==> src/rtl/seg7_scan_driver_pkg.sv <==
// Shared constants and types for the multiplexed 4-digit 7-segment scan driver.
// Segment patterns are active-low, bit order {g,f,e,d,c,b,a}.
`timescale 1ns/1ps
package seg7_scan_driver_pkg;

    localparam int NUM_DIGITS = 4;

    localparam logic [6:0] SEG_0     = 7'h40;
    localparam logic [6:0] SEG_1     = 7'h79;
    localparam logic [6:0] SEG_2     = 7'h24;
    localparam logic [6:0] SEG_3     = 7'h30;
    localparam logic [6:0] SEG_4     = 7'h19;
    localparam logic [6:0] SEG_5     = 7'h12;
    localparam logic [6:0] SEG_6     = 7'h02;
    localparam logic [6:0] SEG_7     = 7'h78;
    localparam logic [6:0] SEG_8     = 7'h00;
    localparam logic [6:0] SEG_9     = 7'h10;
    localparam logic [6:0] SEG_DASH  = 7'h3F;
    localparam logic [6:0] SEG_BLANK = 7'h7F;

    localparam logic [3:0] AN_OFF    = 4'hF;

    typedef logic [3:0] bcd_digit_t;

    // Everything that goes to the board pins for one digit slot.
    typedef struct packed {
        logic [3:0] an;
        logic [6:0] seg;
        logic       dp;
    } display_t;

    localparam display_t DISPLAY_DARK = '{an: AN_OFF, seg: SEG_BLANK, dp: 1'b1};

    // Active-low one-hot anode select for a digit position.
    function automatic logic [3:0] anode_for(input logic [1:0] index);
        return ~(4'b0001 << index);
    endfunction

endpackage

==> src/rtl/seg7_scan_driver_bcd_to_seg7.sv <==
// Combinational BCD nibble to active-low segment pattern; non-decimal nibbles show a dash.
`timescale 1ns/1ps
module bcd_to_seg7
    import seg7_scan_driver_pkg::*;
(
    input  logic [3:0] nibble,
    output logic [6:0] pattern
);

    always_comb begin
        pattern = SEG_DASH;
        case (nibble)
            4'd0:    pattern = SEG_0;
            4'd1:    pattern = SEG_1;
            4'd2:    pattern = SEG_2;
            4'd3:    pattern = SEG_3;
            4'd4:    pattern = SEG_4;
            4'd5:    pattern = SEG_5;
            4'd6:    pattern = SEG_6;
            4'd7:    pattern = SEG_7;
            4'd8:    pattern = SEG_8;
            4'd9:    pattern = SEG_9;
            default: pattern = SEG_DASH;
        endcase
    end

endmodule

==> src/rtl/seg7_scan_driver.sv <==
// Scans a 4-digit multiplexed 7-segment display from a packed BCD word, with
// per-frame shadowing, leading-zero blanking, decimal points and whole-display blink.
`timescale 1ns/1ps
module seg7_scan_driver
    import seg7_scan_driver_pkg::*;
#(
    parameter int CLOCK_FREQ = 50_000_000,
    parameter int DIGIT_HZ   = 4_000,
    parameter int BLINK_HZ   = 2
)
(
    input  logic        clk,
    input  logic        reset,
    input  logic        enable,
    input  logic [15:0] bcd_in,
    input  logic        blank_lz,
    input  logic        blink,
    input  logic [3:0]  dp_mask,
    output logic [3:0]  an,
    output logic [6:0]  seg,
    output logic        dp,
    output logic        frame_done
);

    localparam int DIGIT_TICK = CLOCK_FREQ / DIGIT_HZ;
    localparam int BLINK_HALF = CLOCK_FREQ / (2 * BLINK_HZ);
    localparam int DIV_W      = (DIGIT_TICK > 1) ? $clog2(DIGIT_TICK) : 1;
    localparam int BLINK_W    = (BLINK_HALF > 1) ? $clog2(BLINK_HALF) : 1;

    localparam logic [DIV_W-1:0]   DIV_LAST   = DIV_W'(DIGIT_TICK - 1);
    localparam logic [BLINK_W-1:0] BLINK_LAST = BLINK_W'(BLINK_HALF - 1);

    logic [DIV_W-1:0]   div_reg, div_next;
    logic [1:0]         index_reg, index_next;
    logic [15:0]        shadow_reg, shadow_next;
    logic               enable_d_reg;
    logic [BLINK_W-1:0] blink_cnt_reg, blink_cnt_next;
    logic               phase_on_reg, phase_on_next;
    display_t           disp_reg, disp_next;
    logic               frame_done_reg, frame_done_next;

    logic               div_last;
    logic               wrap;
    logic               enable_rise;
    logic               show;
    logic [15:0]        frame_word;

    bcd_digit_t         digit_nib  [NUM_DIGITS];
    logic [NUM_DIGITS-1:0] digit_zero;
    logic [NUM_DIGITS-1:0] lz_run;
    logic [NUM_DIGITS-1:0] blank_flag;

    bcd_digit_t         sel_nib;
    logic               sel_blank;
    logic [6:0]         dec_pattern;

    // ------------------------------------------------------------------
    // Digit divider and scan index
    // ------------------------------------------------------------------
    assign div_last    = (div_reg == DIV_LAST);
    assign wrap        = enable && div_last && (index_reg == 2'd3);
    assign enable_rise = enable && !enable_d_reg;

    always_comb begin
        div_next   = div_reg;
        index_next = index_reg;
        if (!enable) begin
            div_next   = '0;
            index_next = '0;
        end else if (div_last) begin
            div_next   = '0;
            index_next = index_reg + 2'd1;
        end else begin
            div_next   = div_reg + DIV_W'(1);
        end
    end

    // The shadow only changes at frame boundaries (or on wake-up), so a frame never tears.
    assign shadow_next = (wrap || enable_rise) ? bcd_in : shadow_reg;

    // On the wake-up cycle digit 0 is rendered from the word being latched, not the stale shadow.
    assign frame_word = enable_rise ? bcd_in : shadow_reg;

    always_ff @(posedge clk or posedge reset) begin
        if (reset) begin
            div_reg      <= '0;
            index_reg    <= '0;
            shadow_reg   <= '0;
            enable_d_reg <= 1'b0;
        end else begin
            div_reg      <= div_next;
            index_reg    <= index_next;
            shadow_reg   <= shadow_next;
            enable_d_reg <= enable;
        end
    end

    // ------------------------------------------------------------------
    // Leading-zero blanking: a digit is blank when it and every digit to
    // its left are zero; the rightmost digit always shows.
    // ------------------------------------------------------------------
    generate
        for (genvar gi = 0; gi < NUM_DIGITS; gi++) begin : g_digit
            assign digit_nib[gi]  = frame_word[gi*4 +: 4];
            assign digit_zero[gi] = (frame_word[gi*4 +: 4] == 4'd0);

            if (gi == NUM_DIGITS - 1) begin : g_msd
                assign lz_run[gi] = digit_zero[gi];
            end else begin : g_lower
                assign lz_run[gi] = lz_run[gi+1] && digit_zero[gi];
            end

            if (gi == 0) begin : g_lsd
                assign blank_flag[gi] = 1'b0;
            end else begin : g_upper
                assign blank_flag[gi] = blank_lz && lz_run[gi];
            end
        end
    endgenerate

    assign sel_nib   = digit_nib[index_reg];
    assign sel_blank = blank_flag[index_reg];

    bcd_to_seg7 u_decode (
        .nibble  (sel_nib),
        .pattern (dec_pattern)
    );

    // ------------------------------------------------------------------
    // Blink phase: free-runs only while blink is held; dropping blink
    // returns to the on phase and un-darkens the anodes on the very next edge.
    // ------------------------------------------------------------------
    always_comb begin
        blink_cnt_next = blink_cnt_reg;
        phase_on_next  = phase_on_reg;
        if (!blink) begin
            blink_cnt_next = '0;
            phase_on_next  = 1'b1;
        end else if (blink_cnt_reg == BLINK_LAST) begin
            blink_cnt_next = '0;
            phase_on_next  = !phase_on_reg;
        end else begin
            blink_cnt_next = blink_cnt_reg + BLINK_W'(1);
        end
    end

    assign show = !blink || phase_on_reg;

    always_ff @(posedge clk or posedge reset) begin
        if (reset) begin
            blink_cnt_reg <= '0;
            phase_on_reg  <= 1'b1;
        end else begin
            blink_cnt_reg <= blink_cnt_next;
            phase_on_reg  <= phase_on_next;
        end
    end

    // ------------------------------------------------------------------
    // Registered pin drive
    // ------------------------------------------------------------------
    always_comb begin
        disp_next       = DISPLAY_DARK;
        frame_done_next = wrap;
        if (enable) begin
            disp_next.an  = show ? anode_for(index_reg) : AN_OFF;
            disp_next.seg = sel_blank ? SEG_BLANK : dec_pattern;
            disp_next.dp  = !dp_mask[index_reg];
        end
    end

    always_ff @(posedge clk or posedge reset) begin
        if (reset) begin
            disp_reg       <= DISPLAY_DARK;
            frame_done_reg <= 1'b0;
        end else begin
            disp_reg       <= disp_next;
            frame_done_reg <= frame_done_next;
        end
    end

    assign an         = disp_reg.an;
    assign seg        = disp_reg.seg;
    assign dp         = disp_reg.dp;
    assign frame_done = frame_done_reg;

endmodule

==> config.mk <==
export PLATFORM = asap7
export DESIGN_NAME = seg7_scan_driver
export DESIGN_NICKNAME = d
export VERILOG_FILES = /design/src/rtl/seg7_scan_driver_pkg.sv /design/src/rtl/seg7_scan_driver_bcd_to_seg7.sv /design/src/rtl/seg7_scan_driver.sv
export SDC_FILE = /design/constraint.sdc
export NUM_CORES = 1
export LEC_CHECK = 0
export BUFFER_PORTS_ARGS = -buffer_cell BUFx2_ASAP7_75t_R
export CORE_AREA = 2 2 16.6 16.8
export CORNER = TC
export DETAILED_ROUTE_END_ITERATION = 7
export DIE_AREA = 0 0 18.6 18.8
export PLACE_DENSITY_LB_ADDON = 0.08
export SYNTH_ARGS = -nofsm -noshare
export SYNTH_HDL_FRONTEND = slang
export SYNTH_SLANG_ARGS = --single-unit
==> constraint.sdc <==
# times in ps, capacitances in fF
create_clock -name clk -period 470 [get_ports clk]
set_input_delay 94 -clock clk [delete_from_list [all_inputs] [get_ports clk]]
set_output_delay 94 -clock clk [all_outputs]
set_load 5 [all_outputs]
# Word-level counts from Yosys, hierarchy flattened
# Memories as Yosys holds them, arrays and structs flattened.
# Cells that the tools add are included.
# classes
magnitude_cmp,2
mux,19
eq_ne,5
n_reduce_logical,17
addsub,3
shifts,1
bitwise_logic,2
# op_table
cell,n
2-to-1 mux 24 bit,2
2-to-1 mux 14 bit,2
"adder 24 x 1 -> 24 bit, second input constant",1
"equality test 24 bit, second input constant",1
2-to-1 mux 16 bit,1
"adder 14 x 1 -> 14 bit, second input constant",1
"equality test 14 bit, second input constant",1
zero test 4 bit,3
2-to-1 mux 12 bit,1
2-to-1 mux 4 bit,3
binary-select mux 4 bit (select 2 bit),1
logical AND 1 bit,8
2-to-1 mux 7 bit,1
binary-select mux 1 bit (select 2 bit),2
zero test 1 bit,4
2-to-1 mux 1 bit,4
2-to-1 mux 2 bit,2
"!= test 2 x 1 -> 1 bit, second input constant",2
NOT 4 bit,1
"left shift 1 x 2 -> 4 bit, first input constant",1
">= comparator 3 bit, second input constant",1
"less-than comparator 2 x 3 -> 1 bit, second input constant",1
NOT 2 -> 3 bit,1
"adder 2 x 1 -> 2 bit, second input constant",1
2 further kinds,3
# word_totals
rom_bits,112
mem_count,1
reg_bits,71
inputBits,25
wordCells,60
# memory_table
memory,words,width,read_ports,rd_ports_with_merged_regs,wr,line,text
(no name shown),16,7,1,0,0,seg7_scan_driver_bcd_to_seg7.sv:12,case (nibble)

# Depth between registers and ports, before layout
# Gate-level depths: netlist of the first run.
# logic_depth
word_depth,11
mapped_depth,10
ltp_nobuf,7

# Hierarchy
# A second synthesis of the first run with hierarchy kept.
# hier_totals
cells_unflattened,464
area_unflattened_um2,61.673
# modules_own_cells
module,cells_per_inst,area_per_inst_um2,instances
seg7_scan_driver,436,59.136,1
bcd_to_seg7,28,2.537,1

# Least setup slack after synthesis of the first run
# No wires, ideal clock.
# synth_timing
path_type,input-to-reg
start,input enable
end,register disp_reg (netlist bit seg[1])
arrival_time_ps,388.9
path_stages,10
n_path_buf,3
required_time_ps,451.3
setup_slack_ps,62.5
setup_ps,18.7
path_cell_list,BUFx2 > NAND2x1 > BUFx2 > BUFx2 > NAND2x1 > OA211x2 > OR3x1 > NAND2x1 > AND3x1 > OR2x2
# synth_lines
element,line,text
from (decl),seg7_scan_driver.sv:14,"input logic enable,"
to (signal assigned),seg7_scan_driver.sv:177,disp_reg <= disp_next;
to (decl),seg7_scan_driver.sv:39,"display_t disp_reg, disp_next;"

# Worst setup path in the final report of the first run
# layout_timing
start,register blink_cnt_reg[0]
end,register blink_cnt_reg[20]
# layout_via
elab_chain_len,3
# layout_lines
element,line,text
from (decl),seg7_scan_driver.sv:37,"logic [BLINK_W-1:0] blink_cnt_reg, blink_cnt_next;"
from (signal assigned),seg7_scan_driver.sv:154,blink_cnt_reg <= blink_cnt_next;
adder 24 x 1 -> 24 bit / equality test 24 bit (equally long branches),"seg7_scan_driver.sv:143, seg7_scan_driver.sv:139",
2-to-1 mux 24 bit (*),seg7_scan_driver.sv:139,end else if (blink_cnt_reg == BLINK_LAST) begin
2-to-1 mux 24 bit (*),seg7_scan_driver.sv:136,if (!blink) begin
net blink_cnt_next[20],seg7_scan_driver.sv:37,
# Mark *: on every way through the listed nets, which the timed path passes. The rest lies on a longest branch.
# A chain may end at the register's enable or synchronous reset.

==> summary.md, run 1 <==
| Metric | Value |
|---|---|
| Top Layer Used | `M5` |
| Hold Fails Final Rpt | `0` |
| Post-synth top area share | `0.497` |
| Skew-Pair Late Insertion Delay | `65 ps` |
| Largest vdd supply drop | `0.00111 V` |
| Final nets | `around 500` |
| HPWL after DPL | `845 um` |
| Max reg flops | `24` |
| Outcome | `finished, final reports clean` |
| Clock sinks | `71` |
| Pre-CTS setup slack | `a little over 70 ps` |
| Num CTS Buffers | `9` |
| Drt drc | `0` |
| Yosys cell types | `28` |
| Seq cells post-synth | `71` |
| Worst Hold Path Cells | `2` |
| Setup slack after layout | `68.0 ps` |
| Yosys warnings | `1` |
| Final Max Slew Viols | `0` |
| Vias per cell | `6.19` |
| Die Area | `350 sq um` |
| CP Class | `reg2reg` |
| Sequential element share of the synthesized area | `0.497` |
| Layout Utilization | `0.305` |
| Hold_buf cts | `0` |
| Synth area leaders | `DFFASRHQNx1 (50%), NAND2x1 (9.2%), AND3x1 (5.0%)` |
| Worst-margin pin slew | `159 ps` |
| Core footprint | `212 sq um` |
| Setup_tns | `0 ps` |
| P per Cell Area | `5130 mW/mm^2` |
| Starting Density | `0.256` |
| CTS root buffer | `BUFx4` |
| ANT nets after route | `0` |
| Ant. Diodes | `0` |
| Total of max-cap violations | `0` |
| Max clock buf depth | `2` |
| Leak | `0.0438 uW` |
| Yosys top cell by area | `DFFASRHQNx1` |
| RSZ-0062 raised after global routing | `no` |
| Slew headroom | `0.502` |
| Critical path endpoint category | `flip-flop` |
| Post-CTS Resized | `0` |
| Post-synth top cells | `DFFASRHQNx1 (71), NAND2x1 (57), AND3x1 (31)` |
| First-pass GRT wire length | `around 1.8 mm` |
| M2 wire length | `between 500 and 600 um` |
| HP Class | `in2reg` |
| Max Freq | `2.49 GHz` |
| Clock-pin slew on the worst setup and hold paths | `approximately 26 ps` |
| Pre-Repair DR Iteration Count | `3` |
| WP data required | `518 ps` |
| Largest net degree at the start of global routing | `38` |
| CP max FO | `6` |
| CTS H-tree lvls | `3` |
| Avg Cell Area, Syn | `~0.15 sq um` |
| Die Y | `about 19 um` |
| Layout area overhead | `19.4%` |
| CP Data Arrival Time | `450 ps` |
| CTS tree | `done` |
| I/O Buffers | `37` |
| GR Overflow Total | `0` |
| Crit path launch type | `flip-flop` |
| Wire per inst | `1.98 um` |
| Minimum clock period | `402 ps` |
| Setup bufs post-CTS | `0` |
| Post-synth top flop | `DFFASRHQNx1` |
| Clock Skews | `4.65 ps` |
| Total Routing Usage GR | `0.0412` |
| Share of cells above drive strength 1 | `0.309` |
| Routed length on M4 | `60 um` |
| Period utilization | `0.855` |
| FP Rows | `54` |
| # IOs | `38` |
| R2R depth | `7` |
| Vias in the first global route | `3394` |
| Die width | `roughly 19 um` |
| M3 wire len | `527 um` |
| Setup violators final | `0` |
| Vias | `3653` |
| FFs w/ async S/R, synth | `1.00` |
| Cells after Synth | `about 360` |
| RePlAce Congestion | `0.529` |
| Most frequent cell after synthesis | `DFFASRHQNx1` |
| 1st-iter DRT viols | `83` |
| Synth Cell Area | `54.1 sq um` |
| Routed wire length | `1.17 mm` |
| Hold WS | `50.3 ps` |
[routing by layer]
metal	vias up	global-route usage
M2	2114	0.0982
M3	107	0.0754
M6	0	0
M1	1396	-
M5	0	0.0164
M7	-	0
M4	36	0.0128
[worst max-delay path, cell delays in order (launching register included)]
cell and delay, ps:
DFFASRHQNx1 79, OR5x1 67, OR5x1 57, OR2x2 30, OR4x1 52, OR3x1 43, XOR2x2 38, AND2x4 18
[layout by cell type (no fill, tap or decap), types with 17 or more instances in the layout]
cell type    count
AND2x2          17
TIEHIx1         71
NAND2x1         57
BUFx2           37
OR3x1           20
INVx1           28
DFFASRHQNx1     71
AND3x1          31
OA21x2          21
OR2x2           18
[through the flow]
| stage | cells | power, uW | instance area [sq um] |
|---|---|---|---|
| after detailed placement | 574 | 207 | 62.9 |
| final | 590 | 331 | 64.6 |
| after global placement | 574 | 207 | 62.9 |
| after CTS | 590 | 336 | 64.6 |
| after floorplan | 434 | 194 | 57.2 |
| after global routing | 590 | 345 | 64.6 |
[layout make-up]
| cell class | count | area (sq um) |
|---|---|---|
| Tie cell | 71 | 3.11 |
| Clock buffer | 11 | 1.30 |
| Multi-Input combinational cell | 249 | 24.9 |
| Sequential cell | 71 | 26.9 |
| Clock inverter | 5 | 0.481 |
| Timing Repair Buffer | 46 | 3.54 |
| Fill cell | 1032 | 147 |
| Tap cell | 108 | 3.15 |
| Inverter | 29 | 1.28 |
[cell families (layout without fill, tap and decap cells)]
family | count (synthesis) | count (layout) | share of synthesized area
DFF | 71 | 71 | 0.497
buffers and inverters | 43 | 91 | 0.0426
xor gates and xnor gates | 13 | 13 | 0.0385
AOI/OAI and AO/OA | 67 | 67 | 0.138
and+or+nand+nor | 169 | 169 | 0.283
other | 1 | 71 | 0.000808
[path summary, 6_finish.rpt]
| check | slack, ps | from | end |
|---|---|---|---|
| max reg2reg | 68 | blink_cnt_reg[0] | blink_cnt_reg[20] |
| max | 68 | blink_cnt_reg[0] | blink_cnt_reg[20] |
| min | 50 | bcd_in[3] | shadow_reg[3] |
| max in group asynchronous | 294 | reset | enable_d_reg |
| min reg2reg | 71 | blink_cnt_reg[4] | blink_cnt_reg[4] |
| min in group asynchronous | 55 | reset | blink_cnt_reg[11] |
[power breakdown]
| group | internal, uW | switching, uW | total (uW) | leakage, uW |
|---|---|---|---|---|
| clock | 56.3 | 72.8 | 129 | 0.00221 |
| combinational | 27.2 | 33.8 | 61.0 | 0.0300 |
| sequential | 133 | 8.08 | 141 | 0.0116 |
| total | 217 | 115 | 331 | 0.0438 |
Note: power is estimated with default switching activity, not from simulation.
==> run 2, diff against run 1 <==
clock period = 385 ps   (was 470 ps; I/O delays follow)
==> summary.md, run 2 (synthesis results as in run 1) <==
| Metric | Value |
|---|---|
| Routed length on M4 | `55 um` |
| Core footprint | `roughly 210 sq um` |
| Clock Skews | `around 4.5 ps` |
| Setup bufs post-CTS | `0` |
| Final std cells w/o fill | `about 600` |
| ANT nets after route | `0` |
| Comb pwr share | `0.198` |
| Period utilization | `0.949` |
| Placed insts | `586` |
| M2 wire length | `546 um` |
| HP Class | `in2async` |
| Die width | `18.6 um` |
| Max Freq | `2.74 GHz` |
| Hold_buf cts | `0` |
| Crit-path cells | `OR5x1, OR5x1, OR2x2, OR4x1, OR3x1, XOR2x2, AND2x4` |
| Vias | `between 3000 and 4000` |
| Starting Density | `0.256` |
| CP Class | `reg2reg` |
| Minimum clock period | `~370 ps` |
| M3 wire len | `509 um` |
| Die Area | `350 sq um` |
| Clock-pin slew on the worst setup and hold paths | `between 20 and 25 ps` |
| Slew headroom | `0.527` |
| P per Cell Area | `6080 mW/mm^2` |
| Max reg flops | `24` |
| 1st-iter DRT viols | `79` |
| Clock share of power | `0.371` |
| Routed wire length | `around 1.2 mm` |
| CTS root buffer | `BUFx4` |
| CTS tree | `done` |
| CTS H-tree lvls | `3` |
| Crit path launch type | `flip-flop` |
| FP Rows | `54` |
| # IOs | `38` |
| Layout area overhead | `21.1%` |
| Final nets | `514` |
| First-pass GRT wire length | `1.83 mm` |
| WP data required | `432 ps` |
| Share of cells above drive strength 1 | `0.324` |
| Setup violators final | `0` |
| Largest vdd supply drop | `0.00161 V` |
| Pre-Repair DR Iteration Count | `4` |
| CP top delay family | `simple AND/OR/NAND/NOR gates` |
| Largest net degree at the start of global routing | `33` |
| Post-CTS Resized | `0` |
| Register share of total power | `0.431` |
| RSZ-0062 raised after global routing | `no` |
| Critical path's largest stage delay | `between 70 and 80 ps` |
| Outcome | `finished, final reports clean` |
| Total Routing Usage GR | `0.0414` |
| Skew-Pair Late Insertion Delay | `63 ps` |
| Leak | `roughly 0.045 uW` |
| Slowest cell on crit path | `DFFASRHQNx1` |
| Most frequent cells in the layout | `DFFASRHQNx1 (71), TIEHIx1 (71), NAND2x1 (56), BUFx2 (38), AND3x1 (31)` |
| Max clock buf depth | `2` |
| Drt drc | `0` |
| Pint | `273 uW` |
| RePlAce Congestion | `0.533` |
| Num CTS Buffers | `9` |
| Total power | `approximately 400 uW` |
| Total of max-cap violations | `0` |
| Hold Fails Final Rpt | `0` |
| Vias in the first global route | `3412` |
| Net Sw Frac | `0.314` |
| Final Max Slew Viols | `0` |
| Ant. Diodes | `0` |
| Cell mode on critical path | `OR5x1` |
| Wire per inst | `about 1.9 um` |
| Vias per cell | `6.27` |
| Critical path endpoint category | `flip-flop` |
| Clock sinks | `71` |
| Buf/Inv on CP | `0` |
| GR Overflow Total | `0` |
| HPWL after DPL | `870 um` |
| NetSw | `125 uW` |
| CP Data Arrival Time | `413 ps` |
| CP max FO | `5` |
| Layout Utilization | `0.309` |
| Worst-margin pin slew | `151 ps` |
| I/O Buffers | `37` |
| Die Y | `18.8 um` |
[run 2: cell count changes in the layout (fill, tap and decap cells not counted)]
| cell | delta |
|---|---|
| NAND2x1 | -1 |
| NAND2x2 | +1 |
| BUFx10 | +1 |
| BUFx2 | +1 |
| BUFx3 | +12 |
| INVx4 | -2 |
| INVx3 | -1 |
| INVx6 | -2 |
[run 2: layout make-up]
cell class / instances / area [sq um]
Clock buffer: 13 / 1.57
Sequential cell: 71 / 26.9
Multi-Input combinational cell: 249 / 24.9
Tie cell: 71 / 3.11
Timing Repair Buffer: 58 / 4.59
Inverter: 29 / 1.28
Tap cell: 108 / 3.15
Fill cell: 1057 / 146
[run 2: layer usage]
metal | vias to the layer above | GRT usage | part of all wire
M4 | 34 | 0.0125 | 0.047
M7 | - | 0 | 0
M3 | 114 | 0.0725 | 0.44
M2 | 2189 | 0.103 | 0.47
M1 | 1417 | - | -
M6 | 0 | 0 | 0
M5 | 0 | 0.0162 | 0.043
[run 2: path summary, 6_finish.rpt]
path,startpoint,to,slack [ps],cells after the start
max,blink_cnt_reg[2],blink_cnt_reg[20],20,7
min,reset,blink_cnt_reg[19],34,2
max reg2reg,blink_cnt_reg[2],blink_cnt_reg[20],20,7
min reg2reg,blink_cnt_reg[4],blink_cnt_reg[4],70,2
max in group asynchronous,reset,shadow_reg[3],227,3
min in group clk,bcd_in[5],shadow_reg[5],37,2
[run 2: power by group through the flow]
| stage | sequential, uW | combinational [uW] | clock, uW |
|---|---|---|---|
| after global routing | 172 | 83.7 | 160 |
| after floorplan | 176 | 60.9 | 0 |
| after CTS | 172 | 79.5 | 152 |
| final | 172 | 78.7 | 148 |
| after detailed placement | 176 | 79.3 | 0 |
| after global placement | 177 | 79.2 | 0 |
[run 2: through the flow]
step                instance area [sq um]  setup TNS (ps)  worst slack, ps  hold WS (ps)
finish                               65.5               0             19.6          34.2
global route                         65.5               0             12.7          31.8
CTS                                  65.5               0             22.7          34.7
detailed placement                   64.0               0             17.7          70.5
global placement                     64.0               0             23.0          70.9
floorplan                            57.2           -9.25            -9.25          66.6
==> run 3, diff against run 2 <==
CTS_BUF_LIST = BUFx8_ASAP7_75t_R   (was unset)
==> summary.md, run 3 (synthesis results as in run 1) <==
| Metric | Value |
|---|---|
| Outcome | `finished, final reports clean` |
| Layout Utilization | `0.311` |
| Final nets | `514` |
| Max clock buf depth | `2` |
| Core footprint | `about 210 sq um` |
| Die width | `between 15 and 20 um` |
| Cell depth of the worst setup path | `7` |
| RePlAce Congestion | `between 0.5 and 0.6` |
| Crit path launch type | `flip-flop` |
| Share of cells above drive strength 1 | `0.322` |
| Hold_buf cts | `0` |
| Hold WS | `45.1 ps` |
| Die Y | `18.8 um` |
| P per Cell Area | `6330 mW/mm^2` |
| # IOs | `38` |
| Pre-Repair DR Iteration Count | `4` |
| ANT nets after route | `0` |
| CP top delay family | `simple AND/OR/NAND/NOR gates` |
| WP data required | `422 ps` |
| Setup violators final | `0` |
| Skew-Pair Late Insertion Delay | `54 ps` |
| CTS H-tree lvls | `3` |
| HPWL after DPL | `870 um` |
| Slowest cell on crit path | `DFFASRHQNx1` |
| Vias per cell | `6.27` |
| Vias | `~3800` |
| CP max FO | `5` |
| Period utilization | `0.944` |
| CTS tree | `done` |
| Starting Density | `0.256` |
| Setup_tns | `0 ps` |
| CP Class | `reg2reg` |
| Layout area overhead | `21.7%` |
| Ant. Diodes | `0` |
| HP Class | `in2async` |
| Largest vdd supply drop | `0.00166 V` |
| CTS root buffer | `BUFx8` |
| Hold Fails Final Rpt | `0` |
| Max Freq | `approximately 2.8 GHz` |
| Post-CTS Resized | `0` |
| Cell mode on critical path | `OR5x1` |
| Clock Skews | `3.85 ps` |
| 1st-iter DRT viols | `between 70 and 80` |
| RSZ-0062 raised after global routing | `no` |
| Setup bufs post-CTS | `0` |
| Vias in the first global route | `3415` |
| Buf/Inv on CP | `0` |
| I/O Buffers | `37` |
| Die Area | `350 sq um` |
| Num CTS Buffers | `9` |
| Setup slack after layout | `approximately 22 ps` |
| Crit-path cells | `OR5x1, OR5x1, OR2x2, OR4x1, OR3x1, XOR2x2, AND2x4` |
| Wire per inst | `1.94 um` |
| Clock-pin slew on the worst setup and hold paths | `16 ps` |
| R2R depth | `7` |
| Minimum clock period | `363 ps` |
| FP Rows | `54` |
| CP Data Arrival Time | `400 ps` |
| Critical path's largest stage delay | `68 ps` |
| Slew headroom | `0.529` |
| Most frequent cells in the layout | `DFFASRHQNx1 (71), TIEHIx1 (71), NAND2x1 (56), BUFx2 (37), AND3x1 (31)` |
| Drt drc | `0` |
| M3 wire len | `514 um` |
| Routed length on M4 | `56 um` |
| First-pass GRT wire length | `around 1.8 mm` |
| Largest net degree at the start of global routing | `33` |
| GR Overflow Total | `0` |
| Max reg flops | `24` |
| Final Max Slew Viols | `0` |
| Clock sinks | `71` |
| FILL cells | `1043` |
| Total of max-cap violations | `0` |
| Total Routing Usage GR | `0.0414` |
| Leak | `0.0460 uW` |
| Pre-CTS setup slack | `17.7 ps` |
| Worst-margin pin slew | `roughly 150 ps` |
| M2 wire length | `542 um` |
| Critical path endpoint category | `flip-flop` |
| Routed wire length | `~1.2 mm` |
## run 3: cell count changes in the layout (fill, tap and decap cells not counted)
cell	change
BUFx8	+9
BUFx4	-9
BUFx10	-2
INVx1	+1
INVx2	+2
BUFx2	-1
## run 3: area by class of cell
class,instances,area [sq um],area share
Clock buffer,10,1.75,0.0266
Multi-Input combinational cell,249,24.9,0.378
Tap cell,108,3.15,0.0478
Tie cell,71,3.11,0.0471
Inverter,29,1.28,0.0195
Clock inverter,3,0.160,0.00243
Timing Repair Buffer,58,4.59,0.0697
Sequential cell,71,26.9,0.409
## run 3: power by group
part,switching [uW],internal [uW]
logic,43.1,35.6
clock network,76.0,89.6
registers,8.98,164
total,128,289
## run 3: final timing paths
kind | startpoint | endpoint | slack (ps)
min in group clk | bcd_in[5] | shadow_reg[5] | 49
min | reset | blink_cnt_reg[19] | 45
max reg2reg | blink_cnt_reg[2] | blink_cnt_reg[20] | 22
min reg2reg | blink_cnt_reg[4] | blink_cnt_reg[4] | 70
max in group asynchronous | reset | shadow_reg[3] | 217
max | blink_cnt_reg[2] | blink_cnt_reg[20] | 22
## run 3: per-layer routing
metal  up-vias  part of all wire  global-route usage
M1        1417                 -                   -
M4          32             0.048              0.0125
M2        2188              0.47               0.103
M6           0                 0                   0
M5           0             0.042              0.0162
M3         116              0.44              0.0728
M7           -                 0                   0
## run 3: worst reg2reg max path, stage delays in order, from the launching register on
cell	delay, ps
DFFASRHQNx1	68
OR5x1	55
OR5x1	46
OR2x2	31
OR4x1	48
OR3x1	44
XOR2x2	38
AND2x4	18
## run 3: metrics by stage
stage	total power (uW)	cells	area, sq um
after CTS	423	599	65.9
after detailed placement	256	586	64.0
after global routing	436	599	65.9
after global placement	256	586	64.0
final	417	599	65.9
after floorplan	237	434	57.2
